<file path="src/rtl/seq_divider.sv">
// Multi-cycle restoring integer divider: one quotient bit per clock, signed or unsigned,
// with quotient/remainder, divide-by-zero and overflow flags and a start/busy/finished handshake.
module seq_divider #(
   parameter int unsigned N = 8
) (
   input  logic         clock,
   input  logic         reset,
   input  logic         start,
   input  logic         signed_mode,
   input  logic [N-1:0] dividend,
   input  logic [N-1:0] divisor,
   output logic [N-1:0] quotient,
   output logic [N-1:0] remainder,
   output logic         busy,
   output logic         finished,
   output logic         div_by_zero,
   output logic         overflow
);

   localparam int unsigned CW = $clog2(N);
   localparam logic [N-1:0] One = {{(N-1){1'b0}}, 1'b1};
   localparam logic [N-1:0] MinNeg = {1'b1, {(N-1){1'b0}}};

   typedef enum logic [1:0] {StIdle, StCalc, StFix, StDone} state_e;

   state_e        state_q, state_d;
   logic [N-1:0]  rem_q, rem_d;     // partial remainder
   logic [N-1:0]  dvd_q, dvd_d;     // dividend shifts out, quotient shifts in
   logic [N-1:0]  dsr_q, dsr_d;     // divisor magnitude
   logic [CW-1:0] cnt_q, cnt_d;
   logic          neg_quo_q, neg_quo_d;
   logic          neg_rem_q, neg_rem_d;
   logic          ovf_pend_q, ovf_pend_d;
   logic [N-1:0]  quo_out_q, quo_out_d;
   logic [N-1:0]  rem_out_q, rem_out_d;
   logic          dbz_q, dbz_d;
   logic          ovf_q, ovf_d;

   logic [N:0]    shift_w;
   logic [N:0]    diff_w;
   logic          ge_w;

   function automatic logic [N-1:0] mag(input logic [N-1:0] x, input logic sm);
      return (sm && x[N-1]) ? (~x + One) : x;
   endfunction

   assign shift_w = {rem_q, dvd_q[N-1]};
   assign diff_w  = shift_w - {1'b0, dsr_q};
   // Remainder stays below the divisor, so bit N of the difference is a pure borrow.
   assign ge_w    = ~diff_w[N];

   always_comb begin
      state_d    = state_q;
      rem_d      = rem_q;
      dvd_d      = dvd_q;
      dsr_d      = dsr_q;
      cnt_d      = cnt_q;
      neg_quo_d  = neg_quo_q;
      neg_rem_d  = neg_rem_q;
      ovf_pend_d = ovf_pend_q;
      quo_out_d  = quo_out_q;
      rem_out_d  = rem_out_q;
      dbz_d      = dbz_q;
      ovf_d      = ovf_q;
      unique case (state_q)
         StIdle: begin
            if (start) begin
               dbz_d      = 1'b0;
               ovf_d      = 1'b0;
               neg_quo_d  = signed_mode & (dividend[N-1] ^ divisor[N-1]);
               neg_rem_d  = signed_mode & dividend[N-1];
               ovf_pend_d = signed_mode && (dividend == MinNeg) && (divisor == '1);
               if (divisor == '0) begin
                  quo_out_d = '1;
                  rem_out_d = dividend;
                  dbz_d     = 1'b1;
                  state_d   = StDone;
               end else begin
                  dvd_d   = mag(dividend, signed_mode);
                  dsr_d   = mag(divisor, signed_mode);
                  rem_d   = '0;
                  cnt_d   = CW'(N - 1);
                  state_d = StCalc;
               end
            end
         end
         StCalc: begin
            rem_d = ge_w ? diff_w[N-1:0] : shift_w[N-1:0];
            dvd_d = {dvd_q[N-2:0], ge_w};
            if (cnt_q == '0) begin
               state_d = StFix;
            end else begin
               cnt_d = cnt_q - 1'b1;
            end
         end
         StFix: begin
            quo_out_d = neg_quo_q ? (~dvd_q + One) : dvd_q;
            rem_out_d = neg_rem_q ? (~rem_q + One) : rem_q;
            ovf_d     = ovf_pend_q;
            state_d   = StDone;
         end
         StDone: begin
            state_d = StIdle;
         end
         default: begin
            state_d = StIdle;
         end
      endcase
   end

   always_ff @(posedge clock or negedge reset) begin
      if (!reset) begin
         state_q    <= StIdle;
         rem_q      <= '0;
         dvd_q      <= '0;
         dsr_q      <= '0;
         cnt_q      <= '0;
         neg_quo_q  <= 1'b0;
         neg_rem_q  <= 1'b0;
         ovf_pend_q <= 1'b0;
         quo_out_q  <= '0;
         rem_out_q  <= '0;
         dbz_q      <= 1'b0;
         ovf_q      <= 1'b0;
      end else begin
         state_q    <= state_d;
         rem_q      <= rem_d;
         dvd_q      <= dvd_d;
         dsr_q      <= dsr_d;
         cnt_q      <= cnt_d;
         neg_quo_q  <= neg_quo_d;
         neg_rem_q  <= neg_rem_d;
         ovf_pend_q <= ovf_pend_d;
         quo_out_q  <= quo_out_d;
         rem_out_q  <= rem_out_d;
         dbz_q      <= dbz_d;
         ovf_q      <= ovf_d;
      end
   end

   assign quotient    = quo_out_q;
   assign remainder   = rem_out_q;
   assign busy        = (state_q == StCalc) || (state_q == StFix);
   assign finished    = (state_q == StDone);
   assign div_by_zero = dbz_q;
   assign overflow    = ovf_q;

endmodule

</file>
<file path="config.mk">
export PLATFORM = asap7
export DESIGN_NAME = seq_divider
export DESIGN_NICKNAME = d
export VERILOG_FILES = /design/src/rtl/seq_divider.sv
export SDC_FILE = /design/constraint.sdc
export NUM_CORES = 1
export LEC_CHECK = 0
export CORE_ASPECT_RATIO = 1.25
export CORE_MARGIN = 2
export CORE_UTILIZATION = 57
export CORNER = BC
export CTS_CLUSTER_SIZE = 28
export DETAILED_ROUTE_END_ITERATION = 10
export DONT_BUFFER_PORTS = 1
export GPL_TIMING_DRIVEN = 0
export PLACE_DENSITY = 0.78
export SLEW_MARGIN = 5
export SYNTH_ARGS = -nofsm -noshare
export SYNTH_HDL_FRONTEND = slang
export SYNTH_SLANG_ARGS = --single-unit
</file>
<file path="constraint.sdc">
# times in ps, capacitances in fF
create_clock -name clock -period 215 [get_ports clock]
set_input_delay 43 -clock clock [delete_from_list [all_inputs] [get_ports clock]]
set_output_delay 43 -clock clock [all_outputs]
set_load 5 [all_outputs]
</file>
==> results of run 1 <==
how the worst max path moves through the flow:
| stage | depth (start not counted) | slack, ps | startpoint | end |
|---|---|---|---|---|
| floorplan | 7 | -28 | dvd_q[7] | rem_q[5] |
| global placement | 7 | -49 | dvd_q[7] | dvd_q[0] |
| detailed placement | 7 | -49 | dvd_q[7] | rem_q[5] |
| CTS | 9 | -29 | dsr_q[0] | rem_q[2] |
| global route | 9 | -39 | dsr_q[0] | rem_q[3] |
| finish | 9 | -30 | dsr_q[0] | rem_q[2] |
stage by stage:
step	setup TNS (ps)	hold slack (ps)	setup WS, ps	cell area [um^2]	power, mW
final	-247.0	3.841	-30.02	57.36	2.518
after global routing	-327.3	0.03773	-39.19	57.36	2.612
after CTS	-237.9	2.548	-29.33	57.21	2.513
after detailed placement	-643.3	27.77	-49.07	55.40	2.265
after global placement	-631.3	27.47	-49.42	55.40	2.247
after floorplan	-223.0	26.10	-28.20	53.19	2.139
synthesized netlist by cell type, drive strengths merged:
cell type / count / share of area
AND2: 15 / 0.026
AND3: 21 / 0.036
AND4: 8 / 0.018
AND5: 1 / 0.0023
AO21: 34 / 0.058
AO22: 3 / 0.0077
AO221: 10 / 0.030
AO31: 3 / 0.014
AO32: 3 / 0.0069
AOI21: 8 / 0.018
AOI22: 8 / 0.023
AOI221: 1 / 0.0040
BUF: 22 / 0.034
DFFASRHQN: 50 / 0.37
FA: 2 / 0.0080
INV: 45 / 0.039
MAJ: 3 / 0.0077
NAND2: 17 / 0.030
NOR2: 5 / 0.0086
NOR3: 1 / 0.0031
OA21: 17 / 0.034
OA211: 15 / 0.034
OA22: 6 / 0.017
OA31: 1 / 0.0043
OAI21: 10 / 0.023
OAI22: 3 / 0.0086
OR2: 4 / 0.0069
OR3: 8 / 0.014
OR4: 1 / 0.0020
OR5: 1 / 0.0023
TIEHI: 1 / 0.00086
XNOR2: 23 / 0.073
XOR2: 11 / 0.035
worst max-delay path, cell delays in order (launching register included):
cell,delay [ps]
DFFASRHQNx1,47
INVx1,11
AND2x2,18
FAx1,16
MAJx2,25
OA211x2,26
AOI221x1,23
BUFx3,23
AND4x2,26
AO221x2,16
power by group:
part	switching (mW)	internal (mW)	total, mW
logic	0.793	0.813	1.61
registers	0.154	0.569	0.723
clock network	0.119	0.0708	0.190
total	1.07	1.45	2.52
logic make-up after synthesis:
group / count (synthesis) / synth area share
other cells: 1 / 0.0008569
fa+ha+maj: 5 / 0.01571
flops: 50 / 0.3713
buf+inv: 67 / 0.07312
compound gates: 122 / 0.2831
simple gates: 82 / 0.1485
xor+xnor: 34 / 0.1074
state kept, by name, summed over array words and instances, names as in the netlist:
name / flops
dsr_q: 8
dvd_q: 8
quotient: 8
rem_q: 8
remainder: 8
cnt_q: 3
state_q: 2
div_by_zero: 1
neg_quo_q: 1
neg_rem_q: 1
overflow: 1
ovf_pend_q: 1
metal layers:
metal / vias up / GRT usage / wire (um)
M1: 1334 / - / -
M3: 214 / 0.1452 / 521
M2: 1976 / 0.1397 / 327
M4: 27 / 0.02893 / 129
M5: 0 / 0.01337 / 18
M7: - / 0 / 0
M6: 0 / 0 / 0
repair_timing:
action,in CTS,in global routing
gates cloned,0,0
endpoints found under the hold margin,50,0
setup buffers,9,1
hold buffers,1,0
pin swaps,4,1
endpoints found under the setup margin,13,10
gates resized for setup,9,1
layout make-up:
type	count	area [um^2]
clock buffer	6	0.5978
fill	484	28.52
clock inverter	2	0.1750
tie	50	2.187
inverter	45	2.056
buffer	21	1.735
timing repair buffer	11	0.9477
sequential	50	18.95
tap	76	2.216
multi-input combinational	243	28.49
==> results.sh, run 1 <==
export IMPL_status="finished with violations"
export IMPL_violations="setup timing"
export IMPL_dr_pass1_iters=4
export IMPL_rsz0062_at_grt="yes"
export IMPL_critPathRequiredTime_ps=245
export IMPL_cap_violations=0
export IMPL_final_net_count=449
export IMPL_cts_tree="built"
export IMPL_ys_types=40
export IMPL_grt_pass1_vias=3300
export IMPL_final_layout_size_suffix_gt1_frac=0.3668
export IMPL_finish_utilization=0.6679
export IMPL_tightest_slew_ps=158.9
export IMPL_overflow=0
export IMPL_reg2reg_depth=9
export IMPL_cts_root_buf="BUFx2"
export IMPL_cts_buffer_depth=2
export IMPL_grtUsageTotal=0.06744
export IMPL_min_period_ps=245.0
export IMPL_synth_seq_cells=50
export IMPL_die_w_um=12.46
export IMPL_clk_latency_ps=44
export IMPL_yosysWarningCount=1
export IMPL_h_tree_depth=2
export IMPL_layout_setup_ws_ps=-30.02
export IMPL_dp_hpwl_um=783.7
export IMPL_syn_inst=361
export IMPL_chipHeight_um=14.58
export IMPL_diodes=0
export IMPL_grt_max_degree=51
export IMPL_drt_iter0_drc=142
export IMPL_num_vias=3551
export IMPL_syn_avg_cell_area_um2=0.1414
export IMPL_power_density_nw_per_um2=43900
export IMPL_r2r_start="dsr_q[0]"
export IMPL_clock_skew_ps=4.668
export IMPL_r2r_end="rem_q[2]"
export IMPL_cp_max_fo=6
export IMPL_detail_route_wl_per_cell_um=1.976
export IMPL_final_cell_mix="50 x DFFASRHQNx1, 50 x TIEHIx1, 40 x INVx1, 34 x AO21x1"
export IMPL_port_buffers=0
export IMPL_start_util=0.5944
export IMPL_syn_area_um2=51.05
export IMPL_hold_class="primary input to register"
export IMPL_finalCritPeriodShare=1.140
export IMPL_clock_sinks=50
export IMPL_hold_path_depth=1
export IMPL_synth_seq_area_share=0.3713
export IMPL_relSlewSlack=0.5034
export IMPL_critPathCaptureType="register"
export IMPL_whs_endpoint="dvd_q[0]"
export IMPL_worstPathArrival_ps=275
export IMPL_grt_first_pass_wirelength_um=1593
export IMPL_p_leak_nw=30.18
export IMPL_rows=38
export IMPL_worstHoldStart="dividend[0]"
export IMPL_wirelength_um=996
export IMPL_cp_start_kind="register"
export IMPL_route_detailed_drc=0
export IMPL_place_inst=486
export IMPL_peakVddDrop_mv=10.65
export IMPL_max_freq_mhz=4081
export IMPL_die_area_um2=181.7
export IMPL_slew_viol_final=0
export IMPL_r2r_setup_slack_ps=-30
export IMPL_avgViaCountPerCell=7.046
export IMPL_ant_nets=0
export IMPL_coreArea_um2=85.88
export IMPL_clkTransAtPathRegs_ps=35
export IMPL_hold_viol=0
export IMPL_path_class="register to register"
export IMPL_finalWeightedCongestion=0.5564
export IMPL_area_growth_pct=12.37
export IMPL_setup_viol=9
export IMPL_finalNonFillerCells=504
export IMPL_ios=40
export IMPL_cts_buffers=5
Note: power is estimated with default switching activity, not from simulation.
==> run 2: changes to the inputs <==
--- a/config.mk
+++ b/config.mk
@@ -7,13 +7,13 @@
 export LEC_CHECK = 0
 export CORE_ASPECT_RATIO = 1.25
 export CORE_MARGIN = 2
-export CORE_UTILIZATION = 57
+export CORE_UTILIZATION = 50
 export CORNER = BC
 export CTS_CLUSTER_SIZE = 28
 export DETAILED_ROUTE_END_ITERATION = 10
 export DONT_BUFFER_PORTS = 1
 export GPL_TIMING_DRIVEN = 0
-export PLACE_DENSITY = 0.78
+export PLACE_DENSITY = 0.7
 export SLEW_MARGIN = 5
 export SYNTH_ARGS = -nofsm -noshare
 export SYNTH_HDL_FRONTEND = slang
==> run 2 against run 1 <==
Effect of this change:
- the run still ends with setup timing unresolved
- non-clock buffer count is the same
- via count fell by 2.0%
- total power grew 1.6%
- flip-flop and latch count is the same
- clock skew shrank 1.2 ps
- core utilization down 8.5 points
- combinational power barely moved
- worst setup slack gained 1.5 ps
- clock power up 13%
- largest power group unchanged
- first-iteration DRC count decreased by 42%
- cell area increased by 0.86%
==> results.sh, run 2 (synthesis gave the netlist of run 1 again) <==
export IMPL_clock_skew_ps=3.437
export IMPL_cap_violations=0
export IMPL_stdcell_area_um2=57.85
export IMPL_power_density_nw_per_um2=44230
export IMPL_h_tree_depth=2
export IMPL_overflow=0
export IMPL_tightest_slew_ps=194.7
export IMPL_diodes=0
export IMPL_ios=40
export IMPL_min_period_ps=243.6
export IMPL_cp_max_fo=8
export IMPL_rsz0062_at_grt="yes"
export IMPL_grtUsageTotal=0.06285
export IMPL_grt_first_pass_wirelength_um=1623
export IMPL_final_layout_size_suffix_gt1_frac=0.3668
export IMPL_cts_tree="built"
export IMPL_coreArea_um2=99.23
export IMPL_route_detailed_drc=0
export IMPL_detail_route_wl_per_cell_um=1.955
export IMPL_die_area_um2=199.4
export IMPL_start_util=0.5144
export IMPL_critPathBufInv=3
export IMPL_drt_iter0_drc=83
export IMPL_avgViaCountPerCell=6.825
export IMPL_dr_pass1_iters=4
export IMPL_die_w_um=13.04
export IMPL_status="finished with violations"
export IMPL_cts_buffers=5
export IMPL_dpl_cell_area_um2=55.58
export IMPL_ant_nets=0
export IMPL_port_buffers=0
export IMPL_cpMostUsedCell="BUFx6f"
export IMPL_whs_ps=3.615
export IMPL_finalCritPeriodShare=1.133
export IMPL_chipHeight_um=15.30
export IMPL_p_leak_nw=30.72
export IMPL_critPathTopFamily="compound AO/OA/AOI/OAI gates"
export IMPL_hold_viol=0
export IMPL_grt_pass1_vias=3360
export IMPL_worstPathArrival_ps=274
export IMPL_grt_use_m2=0.1253
export IMPL_busiest_layer="M3"
export IMPL_num_vias=3481
export IMPL_finalNonFillerCells=510
export IMPL_rows=41
export IMPL_clkTransAtPathRegs_ps=23
export IMPL_grt_max_degree=51
export IMPL_clock_sinks=50
export IMPL_dp_hpwl_um=792.9
export IMPL_setup_viol=9
export IMPL_path_class="register to register"
export IMPL_critPathRequiredTime_ps=246
export IMPL_wirelength_um=997
export IMPL_final_cell_mix="50 x DFFASRHQNx1, 50 x TIEHIx1, 40 x INVx1, 34 x AO21x1"
export IMPL_area_growth_pct=13.34
export IMPL_m3_usage=0.1326
export IMPL_slowest_delay_ps=45
export IMPL_final_net_count=449
export IMPL_use_m4=0.02809
export IMPL_violations="setup timing"
export IMPL_finalWeightedCongestion=0.5510
export IMPL_peakVddDrop_mv=11.85
export IMPL_slew_viol_final=0
export IMPL_relSlewSlack=0.3915
export IMPL_cp_start_kind="register"
export IMPL_fillers=506
export IMPL_cp_slowest_cell="DFFASRHQNx1"
export IMPL_place_inst=492
export IMPL_critPathCaptureType="register"
export IMPL_crit_chain="INVx1 > AND2x2 > FAx1 > MAJx2 > OA211x2 > AOI221x1 > BUFx6f > BUFx6f > NAND2x2 > AO221x2"
export IMPL_layout_setup_ws_ps=-28.57
export IMPL_cts_buffer_depth=2
export IMPL_hold_class="primary input to register"
export IMPL_max_freq_mhz=4106
export IMPL_clk_latency_ps=45
export IMPL_cts_root_buf="BUFx4"
==> run 2: area by class of cell <==
| type | instances | area (um^2) | area share |
|---|---|---|---|
| clock inverters | 2 | 0.1750 | 0.003024 |
| well taps | 82 | 2.391 | 0.04133 |
| flip-flops and latches | 50 | 18.95 | 0.3276 |
| tie cells | 50 | 2.187 | 0.03780 |
| repair buffers | 11 | 1.123 | 0.01941 |
| inverters | 45 | 2.056 | 0.03553 |
| clock buffers | 6 | 0.7436 | 0.01285 |
| plain buffers | 21 | 1.735 | 0.02999 |
| multi-input cells | 243 | 28.49 | 0.4924 |
==> run 2: power by group <==
part / switching [mW] / leakage, nW / internal [mW]
Combinational: 0.796 / 24.2 / 0.828
Clock: 0.120 / 0.739 / 0.0940
Sequential: 0.151 / 5.74 / 0.570
Total: 1.07 / 30.7 / 1.49
==> run 2: metal layers <==
| metal | vias up | wire (um) |
|---|---|---|
| M7 | - | 0 |
| M4 | 24 | 119 |
| M3 | 179 | 513 |
| M5 | 0 | 23 |
| M1 | 1334 | - |
| M6 | 0 | 0 |
| M2 | 1944 | 340 |
==> run 2: final timing paths <==
path                              from           to  slack (ps)  depth (start not counted)
hold reg to reg            quotient[2]  quotient[2]          38                          1
min in group asynchronous        reset  quotient[5]          14                          1
setup reg to reg              dsr_q[0]     rem_q[1]         -29                         10
hold / removal             dividend[0]     dvd_q[0]           4                          1
setup / recovery              dsr_q[0]     rem_q[1]         -29                         10
max in group asynchronous        reset     dsr_q[5]         146                          1
==> run 2: stage by stage <==
stage / power [mW] / utilization / setup slack, ps / TNS, ps
final: 2.559 / 0.5830 / -28.57 / -230.9
after global routing: 2.656 / 0.5830 / -34.77 / -287.6
after CTS: 2.565 / 0.5824 / -29.05 / -234.9
after global placement: 2.252 / 0.5601 / -47.66 / -623.9
after detailed placement: 2.267 / 0.5601 / -49.72 / -637.8
after floorplan: 2.139 / - / -28.20 / -223.0
==> run 2: timing repair <==
action | in CTS | in global routing
pin swaps | 7 | 5
hold buffers | 1 | 0
setup buffers | 10 | 0
endpoints found under the setup margin | 10 | 10
endpoints found under the hold margin | 50 | 0
gates resized for setup | 11 | 1
==> run 3: changes to the inputs <==
--- a/config.mk
+++ b/config.mk
@@ -6,7 +6,6 @@
 export NUM_CORES = 1
 export LEC_CHECK = 0
 export CORE_ASPECT_RATIO = 1.25
-export CORE_MARGIN = 2
 export CORE_UTILIZATION = 50
 export CORNER = BC
 export CTS_CLUSTER_SIZE = 28
==> run 3 against run 2 <==
Effect of this change:
- the run still ends with setup timing unresolved
- maximum frequency grew 1.4%
- first-iteration DRC count grew 37%
- worst setup slack gained 3.4 ps
- critical path depth shrank 1
- sequential power is essentially flat
- critical endpoint unchanged
- global-route usage grew 1.9 points
- clock-buffer cell count is the same
- flip-flop and latch count is the same
- cell area is essentially flat
- total power is essentially flat
==> results.sh, run 3 (synthesis gave the netlist of run 1 again) <==
export IMPL_detail_route_wl_per_cell_um=1.906
export IMPL_setup_tns_ps=-197.7
export IMPL_critPathCaptureType="register"
export IMPL_hold_viol=0
export IMPL_min_period_ps=240.1
export IMPL_status="finished with violations"
export IMPL_avgViaCountPerCell=6.861
export IMPL_route_detailed_drc=0
export IMPL_relSlewSlack=0.5092
export IMPL_grtUsageTotal=0.08201
export IMPL_grt_first_pass_wirelength_um=1567
export IMPL_h_tree_depth=2
export IMPL_hold_class="primary input to register"
export IMPL_pre_cts_ws_ps=-49.40
export IMPL_final_cell_mix="50 x DFFASRHQNx1, 50 x TIEHIx1, 40 x INVx1, 34 x AO21x1"
export IMPL_cp_max_fo=8
export IMPL_totalPowerFinal_mw=2.557
export IMPL_dpl_cell_area_um2=55.58
export IMPL_drt_iter0_drc=114
export IMPL_start_util=0.5144
export IMPL_path_class="register to register"
export IMPL_place_inst=492
export IMPL_setup_viol=9
export IMPL_cts_root_buf="BUFx4"
export IMPL_area_growth_pct=13.25
export IMPL_dr_wl_m3_um=514
export IMPL_crit_chain="INVx1 > AND2x2 > FAx1 > MAJx2 > OA211x2 > AOI221x1 > BUFx6f > AND4x2 > AO221x2"
export IMPL_clkTransAtPathRegs_ps=23
export IMPL_die_area_um2=146.7
export IMPL_final_layout_size_suffix_gt1_frac=0.3692
export IMPL_cp_start_kind="register"
export IMPL_reg2reg_depth=9
export IMPL_whs_ps=4.124
export IMPL_cp_slowest_cell="DFFASRHQNx1"
export IMPL_clock_sinks=50
export IMPL_num_vias=3499
export IMPL_stdcell_area_um2=57.81
export IMPL_cts_buffers=5
export IMPL_power_density_nw_per_um2=44230
export IMPL_ios=40
export IMPL_cts_tree="built"
export IMPL_p_leak_nw=30.60
export IMPL_finalNonFillerCells=510
export IMPL_hold_path_depth=1
export IMPL_finalCritPeriodShare=1.117
export IMPL_diodes=0
export IMPL_peakVddDrop_mv=12.15
export IMPL_coreArea_um2=99.23
export IMPL_tightest_slew_ps=157.1
export IMPL_dp_hpwl_um=753.2
export IMPL_cts_buffer_depth=2
export IMPL_finish_utilization=0.5826
export IMPL_worstPathArrival_ps=271
export IMPL_grt_pass1_vias=3328
export IMPL_wl_m4_um=104
export IMPL_max_freq_mhz=4165
export IMPL_wl_m2_um=331
export IMPL_port_buffers=0
export IMPL_die_w_um=11.04
export IMPL_dr_pass1_iters=4
export IMPL_violations="setup timing"
export IMPL_clock_skew_ps=3.302
export IMPL_rows=41
export IMPL_rsz0062_at_grt="yes"
export IMPL_slowest_delay_ps=45
export IMPL_grt_max_degree=51
export IMPL_chipHeight_um=13.30
export IMPL_final_net_count=449
export IMPL_ant_nets=0
export IMPL_overflow=0
export IMPL_layout_setup_ws_ps=-25.12
export IMPL_cap_violations=0
export IMPL_clk_latency_ps=44
export IMPL_wirelength_um=972
export IMPL_slew_viol_final=0
export IMPL_critPathRequiredTime_ps=246
export IMPL_finalWeightedCongestion=0.5331
[run 3: per-layer routing]
layer | GRT usage | part of all wire | vias to the layer above
M3 | 0.1803 | 0.53 | 167
M6 | 0 | 0 | 0
M5 | 0.01926 | 0.022 | 0
M4 | 0.02841 | 0.11 | 16
M7 | 0 | 0 | -
M2 | 0.1702 | 0.34 | 1981
M1 | - | - | 1335
[run 3: area by class of cell]
cell class                 count  area [um^2]
sequential                    50        18.95
timing repair buffer          11        1.064
tie                           50        2.187
inverter                      45        2.056
tap                           82        2.391
clock inverter                 2       0.1750
clock buffer                   6       0.7436
buffer                        21        1.735
multi-input combinational    243        28.50
fill                         524        41.42
[run 3: worst paths after layout]
check	slack, ps	end	startpoint
min reg2reg	39	quotient[6]	quotient[6]
min	4	dvd_q[0]	dividend[0]
max	-25	rem_q[1]	dsr_q[0]
min in group asynchronous	27	dvd_q[3]	reset
max in group asynchronous	156	rem_q[1]	reset
max reg2reg	-25	rem_q[1]	dsr_q[0]
[run 3: what timing repair did]
| action | in CTS | in global routing |
|---|---|---|
| resized for setup | 10 | 2 |
| setup buffers | 8 | 2 |
| endpoints found under the hold margin | 50 | 0 |
| hold buffers | 1 | 0 |
| pin swaps | 7 | 4 |
| setup endpoints to repair | 11 | 10 |
[run 3: worst max-delay path, delay by kind of cell (launching register included)]
kind,cells,cell delay [ps]
compound gates,3,63
flops,1,45
simple gates,2,44
fa+ha+maj,2,41
buf+inv,2,30
[run 3: power by group]
group	switching, mW	internal (mW)
combinational	0.794	0.826
sequential	0.152	0.569
clock	0.121	0.0940
total	1.07	1.49
